[config.mk]
export PLATFORM = ihp-sg13g2
export DESIGN_NAME = inst_share_arb
export DESIGN_NICKNAME = d
export VERILOG_FILES = /design/src/rtl/inst_share_pkg.sv /design/src/rtl/inst_share_tagpipe.sv /design/src/rtl/inst_share_arb.sv
export SDC_FILE = /design/constraint.sdc
export NUM_CORES = 1
export LEC_CHECK = 0
export BUFFER_PORTS_ARGS = -buffer_cell sg13g2_buf_4
export CAP_MARGIN = 5
export CORE_UTILIZATION = 43
export CTS_BUF_LIST = sg13g2_buf_16
export CTS_CLUSTER_DIAMETER = 50
export DETAILED_ROUTE_END_ITERATION = 8
export PLACE_DENSITY = 0.73
export SETUP_SLACK_MARGIN = 0.1
export SLEW_MARGIN = 10
export SYNTH_ARGS = -nofsm -noshare
export SYNTH_HDL_FRONTEND = slang
export SYNTH_HIERARCHICAL = 1
export SYNTH_SLANG_ARGS = --single-unit
[constraint.sdc]
create_clock -name clk -period 0.91 [get_ports clk]
set_input_delay 0.1365 -clock clk [delete_from_list [all_inputs] [get_ports clk]]
set_output_delay 0.1365 -clock clk [all_outputs]
set_load 0.01 [all_outputs]
[src/rtl/inst_share_pkg.sv]
// Shared types and the round-robin pick helper for the shared-unit arbiter.
package inst_share_pkg;

  localparam int MAX_REQ = 16;
  localparam int MAX_IDW = 4;

  typedef enum logic [1:0] {RUN, DRAIN, HOLD} arb_state_e;

  typedef struct packed {
    logic               found;
    logic [MAX_IDW-1:0] idx;
  } rr_pick_t;

  function automatic rr_pick_t rr_pick(input logic [MAX_REQ-1:0] valid,
                                       input logic [MAX_IDW-1:0] ptr,
                                       input int                 nreq);
    rr_pick_t           pick;
    int                 cand;
    logic [MAX_IDW-1:0] cand_idx;
    pick = '0;
    // Walk from the farthest offset to the nearest so the nearest valid requester wins.
    for (int off = MAX_REQ; off >= 1; off--) begin
      if (off <= nreq) begin
        cand     = (int'(ptr) + off) % nreq;
        cand_idx = MAX_IDW'(cand);
        if (valid[cand_idx]) begin
          pick.found = 1'b1;
          pick.idx   = cand_idx;
        end
      end
    end
    return pick;
  endfunction

endpackage

[src/rtl/inst_share_tagpipe.sv]
// LAT-deep shift register of issue tags; the head entry lines up with unit_o.
module inst_share_tagpipe #(
  parameter int LAT = 2,
  parameter int IDW = 2
) (
  input  logic           clk,
  input  logic           rst,
  input  logic           push_vld,
  input  logic [IDW-1:0] push_id,
  output logic           out_vld,
  output logic [IDW-1:0] out_id,
  output logic           empty
);

  logic [LAT-1:0] vld;
  logic [IDW-1:0] ids [LAT];

  always_ff @(posedge clk) begin
    if (rst) begin
      vld <= '0;
    end else begin
      vld[0] <= push_vld;
      for (int i = 1; i < LAT; i++) vld[i] <= vld[i-1];
    end
  end

  // NOTE: only the valid bits are reset; IDs are always qualified by their
  // valid bit, so the ID storage stays a plain reset-free shift register.
  always_ff @(posedge clk) begin
    ids[0] <= push_id;
    for (int i = 1; i < LAT; i++) ids[i] <= ids[i-1];
  end

  assign out_vld = vld[LAT-1];
  assign out_id  = ids[LAT-1];
  assign empty   = ~|vld;

endmodule

[src/rtl/inst_share_arb.sv]
// Round-robin arbiter sharing one fixed-latency unit between NREQ requesters,
// with tagged responses and a drain-and-hold flush handshake.
module inst_share_arb
  import inst_share_pkg::*;
#(
  parameter int  NREQ  = 4,
  parameter int  WIDTH = 10,
  parameter int  LAT   = 2,
  parameter type OUT_t = logic [WIDTH-1:0],
  localparam int IDW   = $clog2(NREQ)
) (
  input  logic                       clk,
  input  logic                       rst,
  input  logic [NREQ-1:0]            req_valid,
  output logic [NREQ-1:0]            req_ready,
  input  logic [NREQ-1:0][WIDTH-1:0] req_data,
  output logic [WIDTH-1:0]           unit_i,
  input  OUT_t                       unit_o,
  output logic                       rsp_valid,
  output logic [IDW-1:0]             rsp_id,
  output OUT_t                       rsp_data,
  input  logic                       flush_req,
  output logic                       flush_done,
  output logic                       busy
);

  typedef struct packed {
    logic           vld;
    logic [IDW-1:0] id;
  } tag_t;

  arb_state_e     state;
  logic [IDW-1:0] rr_ptr;
  logic [IDW-1:0] grant;
  rr_pick_t       pick;
  logic           arb_en;
  logic           hs;
  tag_t           push_tag;
  tag_t           head_tag;
  logic           pipe_empty;

  // NOTE: every always_comb output gets a default first so no path leaves it
  // unassigned, which would otherwise infer a latch.
  always_comb begin
    req_ready    = '0;
    unit_i       = '0;
    pick         = rr_pick(MAX_REQ'(req_valid), MAX_IDW'(rr_ptr), NREQ);
    grant        = IDW'(pick.idx);
    // Flush suppresses grants in the very cycle it is first seen.
    arb_en       = !rst && (state == RUN) && !flush_req;
    hs           = arb_en && pick.found;
    if (hs) begin
      req_ready[grant] = 1'b1;
      unit_i           = req_data[grant];
    end
    push_tag.vld = hs;
    push_tag.id  = grant;
  end

  always_ff @(posedge clk) begin
    if (rst)     rr_ptr <= IDW'(NREQ - 1);
    else if (hs) rr_ptr <= grant;
  end

  inst_share_tagpipe #(.LAT(LAT), .IDW(IDW)) u_tagpipe (
    .clk      (clk),
    .rst      (rst),
    .push_vld (push_tag.vld),
    .push_id  (push_tag.id),
    .out_vld  (head_tag.vld),
    .out_id   (head_tag.id),
    .empty    (pipe_empty)
  );

  assign busy = !pipe_empty;

  always_ff @(posedge clk) begin
    if (rst) begin
      rsp_valid <= 1'b0;
      rsp_id    <= '0;
      rsp_data  <= '0;
    end else begin
      rsp_valid <= head_tag.vld;
      if (head_tag.vld) begin
        rsp_id   <= head_tag.id;
        rsp_data <= unit_o;
      end
    end
  end

  // An empty tag pipe means the last response is already in the output register.
  always_ff @(posedge clk) begin
    if (rst) begin
      state      <= RUN;
      flush_done <= 1'b0;
    end else begin
      case (state)
        RUN:   if (flush_req) state <= DRAIN;
        DRAIN: if (pipe_empty) begin
                 state      <= HOLD;
                 flush_done <= 1'b1;
               end
        HOLD:  if (!flush_req) begin
                 state      <= RUN;
                 flush_done <= 1'b0;
               end
        default: begin
                 state      <= RUN;
                 flush_done <= 1'b0;
               end
      endcase
    end
  end

  always_ff @(posedge clk) begin
    if (!rst) begin
      assert ($onehot0(req_ready));
      assert (int'(rsp_id) < NREQ);
    end
  end

endmodule

==> results_dict.tcl, run 1 <==
set metrics [dict create \
    worstHoldStart "unit_o[2]" \
    synth_cells 179 \
    synth-seq-cells 24 \
    setup.worst_path.end_class "output port" \
    clk_latency_ns 0.13 \
    num_vias 1751 \
    r2r_end "rr_ptr[0]$_SDFFE_PP1P_" \
    crit_start "rr_ptr[0]$_SDFFE_PP1P_" \
    peakVddDrop_v 0.004752 \
    cp_slowest_cell "dfrbpq_2" \
    yosysSeqAreaShare_pct 42.00 \
    critical_path_class "register to output port" \
    rrSetupSlack_ns -0.10 \
    slowest_delay_ns 0.19 \
    syn_area_um2 2800 \
    start_util_pct 46.20 \
    syn_area_per_cell_um2 15.64 \
    rows 20 \
    skew_ns 0.001317 \
    crit_fanout 8 \
    num_io_pins 86 \
    cp_num_cells 8 \
    gp_congestion 0.5980 \
    avgRoutedWirePerCell_um 21.84 \
    cts-root-buf "buf_16" \
    ys_types 23 \
    cp.required_ns 0.77 \
    crit_buf_inv 3 \
    setup_viol 16 \
    routed.top_layer "Metal4" \
    arrival_ns 1.18 \
    endpoint "unit_i[3]" \
    hold_ws_ns 0.1782 \
    htree_levels 2 \
    drv_fanout 0 \
    drv_slew 0 \
    grt_pass1_vias 1826 \
    status "finished with violations" \
    dieArea_um2 13380 \
    cts_tree "built" \
    drt-total-wl_um 7296 \
    grt_pass1_wl_um 11530 \
    r2r-start "state[0]$_SDFFE_PP0P_" \
    drt_iter0_drc 116 \
    io_buffers 85 \
    hold_viol_final 0 \
    taps 0 \
    post-route-period-util_pct 144.4 \
    fin_crit_ns 1.314 \
    final_nets 390 \
    total_leakage_power_nw 125.5 \
    cts_buffer_depth 2 \
    metal2_length_um 3793 \
    drcViolationCount 0 \
    critPathTopFamily "simple AND/OR/NAND/NOR gates" \
    holdBufCountCts 0 \
    crit_chain "nand2b_1 -> a21o_1 -> and3_2 -> buf_8 -> buf_8 -> nand4_1 -> nand4_1 -> buf_4" \
    rsz0062_at_grt "true" \
    die_w_um 115.7 \
    ff2ff_path_depth 7 \
    worst_setup_path_start_kind "register" \
    violations "negative setup slack" \
    slew-limit-headroom_pct 92.81 \
    grt_max_degree 9 \
    postRouteAntennaNets 0 \
    dr.pass1.iters 4 \
    clock_sinks 24 \
    cts.reportedPaths.clkPinSlew_ns 0.02 \
    final_common_cell "buf_4" \
    dr_wl_metal4_um 101 \
    num_antenna_cells 0 \
    via_per_inst 5.243 \
    max_freq_mhz 760.8 \
    drive_gt1_share_pct 40.72 \
    preCtsSetupSlack_ns -0.2855 \
    antenna_found_initial 0 \
    area_growth_pct 76.54 \
    grt-ovfl-total 0 \
    p_per_area_nw_per_um2 702.3 \
    place_hpwl_um 5907 \
    track_usage_pct 7.470 \
    drv_cap 0 \
    dr_wl_metal3_um 3401 \
    worstHoldPathType "primary input to register" \
    layout_common_cells "buf_4 (84), nand4_1 (50), buf_1 (35)" \
    fin_ws_ns -0.4045 \
    core_area_um2 6060 \
    synth_warnings 4 \
    die_height_um 115.7 \
    tightestPinTransition_ns 0.1802 \
    cts_inserted_buffers 5 \
]
-- power breakdown --
group / switching [W] / internal [W]
Combinational: 0.000333 / 0.000492
Clock: 0.000309 / 0.000809
Sequential: 0.0000206 / 0.00151
-- worst reg2reg max path: stages (launching register included) --
cell	delay, ns
dfrbpq_1	0.17
or4_1	0.21
a21oi_2	0.15
buf_8	0.13
buf_8	0.07
buf_8	0.06
nor3_2	0.03
a21oi_1	0.07
-- through the flow --
| stage | power [W] | cells | area [um^2] | TNS, ns | util (%) |
|---|---|---|---|---|---|
| floorplan | 0.001921 | 201 | 3023 | -0.9735 | - |
| global placement | 0.002254 | 314 | 4476 | -3.823 | 73.86 |
| detailed placement | 0.002261 | 314 | 4476 | -3.879 | 73.86 |
| CTS | 0.003447 | 330 | 4870 | -5.297 | 80.36 |
| global route | 0.003591 | 334 | 4942 | -6.626 | 81.56 |
| finish | 0.003471 | 334 | 4942 | -5.350 | 81.56 |
-- worst min-delay path by stage --
stage	end	slack [ns]	cells past startpoint
after global routing	rsp_data[2]$_SDFFE_PP0P_	0.18	3
after detailed placement	u_tagpipe/ids[0][3]$_DFF_P_	0.19	0
after global placement	u_tagpipe/ids[0][2]$_DFF_P_	0.19	0
after CTS	rsp_data[2]$_SDFFE_PP0P_	0.17	3
final	rsp_data[2]$_SDFFE_PP0P_	0.18	3
after floorplan	u_tagpipe/ids[0][2]$_DFF_P_	0.18	0
-- layer usage --
metal	global-route usage, %	vias to the layer above
Metal1	-	955
Metal2	18.52	772
Metal3	12.16	24
Metal4	0	0
Metal5	0	-
-- sequential cells by signal, summed over array words and instances, names as in the netlist --
signal / cells
rr_ptr: 2
u_tagpipe/vld: 2
rsp_valid: 1
rsp_id: 2
state: 2
u_tagpipe/ids: 4
flush_done: 1
rsp_data: 10
-- Yosys cell counts --
library cell	n	area, um^2
or2_1	2	18.14
tiehi	2	14.52
nand2b_1	14	127.0
a21oi_2	1	14.52
and3_1	1	12.70
inv_1	3	16.33
or4_1	1	14.52
buf_2	3	27.22
nand2_1	15	108.9
buf_1	5	36.29
nor3_1	4	36.29
inv_4	1	10.89
dfrbpq_1	24	1176
a21oi_1	17	154.2
nand4_1	50	544.3
nor2_1	11	79.83
inv_8	1	18.14
o21ai_1	4	36.29
buf_4	3	43.55
buf_8	10	235.9
nor2b_2	2	25.40
nor2b_1	4	36.29
a21o_1	1	12.70
-- layout make-up --
cell class / instances / area, um^2
tie: 24 / 174.2
timing repair buffer: 146 / 2030
clock buffer: 5 / 226.8
multi-input combinational: 127 / 1268
inverter: 5 / 45.36
sequential: 24 / 1181
clock inverter: 3 / 16.33
fill: 247 / 1118
-- cells by family (layout without fill, tap and decap cells) --
logic type / count (synthesis) / after routing / synth area share [%]
other cells: 2 / 24 / 0.5185
compound gates: 23 / 23 / 7.777
simple gates: 104 / 104 / 35.84
flops: 24 / 24 / 42.00
buf+inv: 26 / 159 / 13.87
-- timing repair --
item                       in CTS  in global routing
setup endpoints to repair      19                 21
resized for setup              17                  7
pin swaps                      33                 17
setup buffers                   8                  4
(Power assumes the default switching activity.)
==> inputs of run 2 (changes only) <==
Settings changed: SYNTH_HIERARCHICAL 1 to unset.
==> run 2 against run 1 <==
The run still ends with negative setup slack unresolved. Global-route usage up 0.35 points. Critical path type unchanged. Sequential power about the same. Sequential share of layout area increased by 0.54 points. Hold slack got worse by 0.0035 ns. Final cell count shrank 4.2%. Synthesized cell count down 1.7%. Register-to-register slack better by 0.10 ns.
==> results_dict.tcl, run 2 <==
set metrics [dict create \
    fin_crit_ns 1.291 \
    syn_area_um2 2798 \
    core_area_um2 6060 \
    drcViolationCount 0 \
    busiest_layer "Metal2" \
    synthFlopType "dfrbpq_1" \
    rrSetupSlack_ns 0 \
    die_w_um 115.7 \
    yosysSeqAreaShare_pct 42.02 \
    grt_max_degree 9 \
    ff2ff_path_depth 6 \
    holdBufCountCts 0 \
    dieArea_um2 13380 \
    synth_warnings 1 \
    cts_inserted_buffers 5 \
    clock_sinks 24 \
    num_antenna_cells 0 \
    setup_viol 14 \
    gp_congestion 0.5801 \
    rows 20 \
    tightestPinTransition_ns 0.1638 \
    finalPower_w 0.003541 \
    place_hpwl_um 6161 \
    metal2_length_um 4051 \
    largest_reg_flops 10 \
    finalNonFillerCells 320 \
    slew-limit-headroom_pct 93.47 \
    p_per_area_nw_per_um2 733.6 \
    status "finished with violations" \
    grt-ovfl-total 0 \
    use_metal4_pct 0 \
    grt_pass1_wl_um 11770 \
    io_buffers 85 \
    cts.reportedPaths.clkPinSlew_ns 0.02 \
    worst_setup_path_start_kind "register" \
    fin_ws_ns -0.3812 \
    fin_area_um2 4826 \
    holdPathStages 3 \
    reg.largest.list "rsp_data: 10 flops, u_tagpipe.ids: 4 flops" \
    final.setup.tns_ns -4.817 \
    htree_levels 2 \
    avgRoutedWirePerCell_um 22.95 \
    drv_fanout 0 \
    peakVddDrop_v 0.009746 \
    synth_area_leaders "dfrbpq_1 (42%), nand4_1 (19%), buf_8 (8.4%), a21oi_1 (5.2%), nand2b_1 (4.9%)" \
    track_usage_pct 7.823 \
    post-route-period-util_pct 141.9 \
    cts-root-buf "buf_16" \
    num_vias 1708 \
    regMostFlops "rsp_data" \
    synth.top_cell.area_share_pct 42.02 \
    place_area_um2 4465 \
    dr_wl_metal4_um 110 \
    synth-seq-cells 24 \
    dr.pass1.iters 4 \
    r2r_end "rr_ptr[0]$_SDFFE_PP1P_" \
    ys_types 23 \
    violations "negative setup slack" \
    rsz0062_at_grt "true" \
    drt_iter0_drc 78 \
    max_freq_mhz 774.5 \
    final_nets 376 \
    worstHoldStart "unit_o[3]" \
    min_to "rsp_data[3]$_SDFFE_PP0P_" \
    drive_gt1_share_pct 41.88 \
    r2r-start "rr_ptr[0]$_SDFFE_PP1P_" \
    drt-total-wl_um 7343 \
    grt_pass1_vias 1809 \
    synth_most_common_cell "nand4_1" \
    final_common_cell "buf_4" \
    synth_cells 176 \
    via_per_inst 5.338 \
    antenna_found_initial 0 \
    drv_slew 0 \
    post-route-util_pct 79.64 \
    syn_area_per_cell_um2 15.90 \
    num_io_pins 86 \
    worstHoldPathType "primary input to register" \
    arrival_ns 1.15 \
    dr_wl_metal3_um 3180 \
    cts_buffer_depth 2 \
    cp.required_ns 0.77 \
    cts_tree "built" \
    use_metal3_pct 11.82 \
    skew_ns 0.001186 \
    synth.largest_area_cell "dfrbpq_1" \
    area_growth_pct 72.50 \
    drv_cap 0 \
    clk_latency_ns 0.14 \
    taps 0 \
    setup.worst_path.end_class "output port" \
    total_leakage_power_nw 127.5 \
    die_height_um 115.7 \
    layout_common_cells "buf_4 (86), nand4_1 (50), tiehi (24)" \
    fill_cells 268 \
    netlist_top_cells_count "nand4_1 (50), dfrbpq_1 (24), a21oi_1 (16)" \
    crit_fanout 7 \
    metal2_usage_pct 20.62 \
    hold_viol_final 0 \
    postRouteAntennaNets 0 \
    start_util_pct 46.17 \
    placed_cells 309 \
    critical_path_class "register to output port" \
]
## run 2: logic make-up after synthesis
logic type | Yosys count | share of synthesized area, %
AND/OR/NAND/NOR | 104 | 36.19
AO/OA/AOI/OAI | 22 | 7.263
buffers and inverters | 25 | 14.27
other | 1 | 0.2594
flip-flops | 24 | 42.02
## run 2: per-layer routing
metal   vias to the layer above  part of all wire, %
Metal5                        -                    0
Metal4                        0                  1.5
Metal3                       22                   43
Metal2                      762                   55
Metal1                      924                    -
## run 2: where the power goes
group | internal (W) | switching (W) | total [W]
sequential | 0.00152 | 0.0000237 | 0.00155
clock | 0.000810 | 0.000324 | 0.00113
combinational | 0.000518 | 0.000342 | 0.000860
total | 0.00285 | 0.000690 | 0.00354
## run 2: repair_timing
action	in CTS	in global routing
setup buffers	2	1
pin swaps	18	17
resized for setup	9	8
setup endpoints to repair	17	24
endpoints found under the hold margin	0	0
## run 2: layout make-up
cell class	count	area, um^2	area share [%]
sequential	24	1179	24.44
clock buffer	5	226.8	4.699
clock inverter	3	16.33	0.3383
inverter	7	61.69	1.278
tie	24	174.2	3.609
multi-input combinational	126	1252	25.94
timing repair buffer	131	1916	39.70
## run 2: worst max path at each step
stage	cells after the start	endpoint	slack [ns]	from
CTS	9	unit_i[4]	-0.39	rr_ptr[0]$_SDFFE_PP1P_
floorplan	8	unit_i[0]	-0.09	rr_ptr[0]$_SDFFE_PP1P_
global placement	10	unit_i[1]	-0.24	req_valid[3]
finish	9	unit_i[3]	-0.38	rr_ptr[0]$_SDFFE_PP1P_
detailed placement	10	unit_i[2]	-0.26	req_valid[3]
global route	9	unit_i[1]	-0.48	rr_ptr[0]$_SDFFE_PP1P_
## run 2: critical path, stage by stage, from the launching register on
cell      delay, ns
dfrbpq_2       0.18
nand2b_1       0.10
a21o_1         0.12
and3_1         0.11
buf_8          0.10
inv_8          0.04
buf_2          0.09
nand4_1        0.11
nand4_1        0.06
buf_4          0.10
## run 2: metrics by stage
| stage | worst slack (ns) | hold slack, ns |
|---|---|---|
| 3_5_place_dp | -0.2558 | 0.1893 |
| 2_1_floorplan | -0.09488 | 0.1836 |
| 3_3_place_gp | -0.2431 | 0.1855 |
| 4_1_cts | -0.3851 | 0.1629 |
| 6_report | -0.3812 | 0.1747 |
| 5_1_grt | -0.4782 | 0.1737 |
==> inputs of run 3 (changes only) <==
Settings changed: PLACE_DENSITY 0.73 to 0.86.
==> run 3 against run 2 <==
The run still ends with negative setup slack unresolved. Power grew 1.6%. Highest routed layer is now Metal5. Clock power is essentially flat. Maximum frequency shrank 4.3%. Largest cell class unchanged. Largest power group unchanged.
==> results_dict.tcl, run 3 (same netlist as run 2, synthesis figures left out) <==
set metrics [dict create \
    status "finished with violations" \
    violations "negative setup slack" \
    drv_fanout 0 \
    skew_ns 0.001247 \
    worst_setup_path_start_kind "register" \
    num_io_pins 86 \
    final_common_cell "buf_4" \
    cts_inserted_buffers 5 \
    gp_congestion 0.5962 \
    grt_pass1_wl_um 11920 \
    clk_latency_ns 0.14 \
    tightestPinTransition_ns 0.1495 \
    slew-limit-headroom_pct 94.04 \
    drv_cap 0 \
    peakVddDrop_v 0.005668 \
    taps 0 \
    cts-root-buf "buf_16" \
    postRouteAntennaNets 0 \
    die_height_um 115.7 \
    critical_path_class "register to output port" \
    reg.largest.list "rsp_data: 10 flops, u_tagpipe.ids: 4 flops" \
    htree_levels 2 \
    hold_viol_final 0 \
    area_growth_pct 74.25 \
    dr.pass1.iters 4 \
    hold_ws_ns 0.1756 \
    crit_fanout 5 \
    clock_sinks 24 \
    track_usage_pct 8.041 \
    rsz0062_at_grt "true" \
    fin_ws_ns -0.4398 \
    via_per_inst 5.460 \
    cp_slowest_cell "dfrbpq_2" \
    cts.reportedPaths.clkPinSlew_ns 0.02 \
    avgRoutedWirePerCell_um 24.75 \
    die_w_um 115.7 \
    arrival_ns 1.21 \
    cts_tree "built" \
    io_buffers 85 \
    pwr-share-seq_pct 43.1 \
    holdBufCountCts 0 \
    finalNonFillerCells 322 \
    drt-total-wl_um 7969 \
    placed_cells 304 \
    preCtsSetupSlack_ns -0.3142 \
    total_leakage_power_nw 133.2 \
    regMostFlops "rsp_data" \
    metal2_length_um 4222 \
    setup.worst_path.end_class "output port" \
    rows 20 \
    num_vias 1758 \
    crit_buf_inv 2 \
    slowest_delay_ns 0.19 \
    antenna_found_initial 0 \
    drv_slew 0 \
    place_area_um2 4347 \
    crit_chain "nand2b_1 -> o21ai_1 -> or2_2 -> buf_1 -> nand4_1 -> nand4_1 -> buf_4" \
    drcViolationCount 0 \
    power_frac_comb_pct 25.6 \
    start_util_pct 46.17 \
    largest_reg_flops 10 \
    grt_pass1_vias 1719 \
    fin_crit_ns 1.350 \
    grt_max_degree 9 \
    cp.required_ns 0.77 \
    final_nets 378 \
    layout_common_cells "buf_4 (83), nand4_1 (50), tiehi (24)" \
    post-route-period-util_pct 148.3 \
    place_hpwl_um 6365 \
    drive_gt1_share_pct 41.93 \
    netSwitchingFraction_pct 19.98 \
    p_int_w 0.002877 \
    fin_area_um2 4875 \
    cts_buffer_depth 2 \
    dieArea_um2 13380 \
    p_per_area_nw_per_um2 737.6 \
    critPathTopFamily "simple AND/OR/NAND/NOR gates" \
    setup_viol 17 \
    core_area_um2 6060 \
    dr_wl_metal3_um 3609 \
    num_antenna_cells 0 \
    p_switching_w 0.0007185 \
    clkPwrFrac_pct 31.4 \
    max_freq_mhz 740.8 \
    grt-ovfl-total 0 \
    dr_wl_metal4_um 128 \
    drt_iter0_drc 117 \
    worstHoldPathType "primary input to register" \
    crit_top_cell "nand4_1" \
]
==> run 3: per-stage QoR <==
stage	TNS, ns	util, %	total power, W
CTS	-4.885	77.99	0.003512
global placement	-3.563	71.74	0.002277
detailed placement	-4.054	71.74	0.002297
global route	-6.532	80.45	0.003717
floorplan	-0.9005	-	0.001962
finish	-5.592	80.45	0.003596
==> run 3: final cells by class <==
class,instances,area (um^2)
Fill cell,224,1185
Clock inverter,3,16.33
Multi-Input combinational cell,126,1261
Inverter,7,68.95
Sequential cell,24,1181
Timing Repair Buffer,133,1947
Tie cell,24,174.2
Clock buffer,5,226.8
==> run 3: metal layers <==
layer,track usage [%],up-vias,share of wire [%]
Metal2,20.73,782,53
Metal3,12.45,40,45
Metal4,0.07003,4,1.6
Metal1,-,932,-
Metal5,0,-,0.11
==> run 3: worst min-delay path, stage by stage <==
cell     delay [ns]
buf_4          0.06
nand2_1        0.03
a21oi_1        0.05
==> run 3: final timing paths <==
path / slack, ns / from / cells past startpoint / end
min reg2reg: 0.19 / u_tagpipe.ids[0][1]$_DFF_P_ / 0 / u_tagpipe.ids[1][1]$_DFF_P_
min: 0.18 / unit_o[1] / 3 / rsp_data[1]$_SDFFE_PP0P_
max reg2reg: -0.10 / rr_ptr[0]$_SDFFE_PP1P_ / 8 / u_tagpipe.ids[0][0]$_DFF_P_
max: -0.44 / rr_ptr[0]$_SDFFE_PP1P_ / 7 / unit_i[3]
==> run 3: repair_timing <==
item	in CTS	in global routing
setup buffers	5	5
endpoints found under the setup margin	19	22
gates cloned	0	0
resized for setup	15	19
pin swaps	14	21
==> run 3: power by group through the flow <==
stage	Sequential [W]	Clock [W]	Combinational [W]
2_1_floorplan	0.00156	0	0.000406
3_3_place_gp	0.00155	0	0.000726
3_5_place_dp	0.00155	0	0.000742
4_1_cts	0.00155	0.00114	0.000827
5_1_grt	0.00155	0.00119	0.000978
6_report	0.00155	0.00113	0.000920
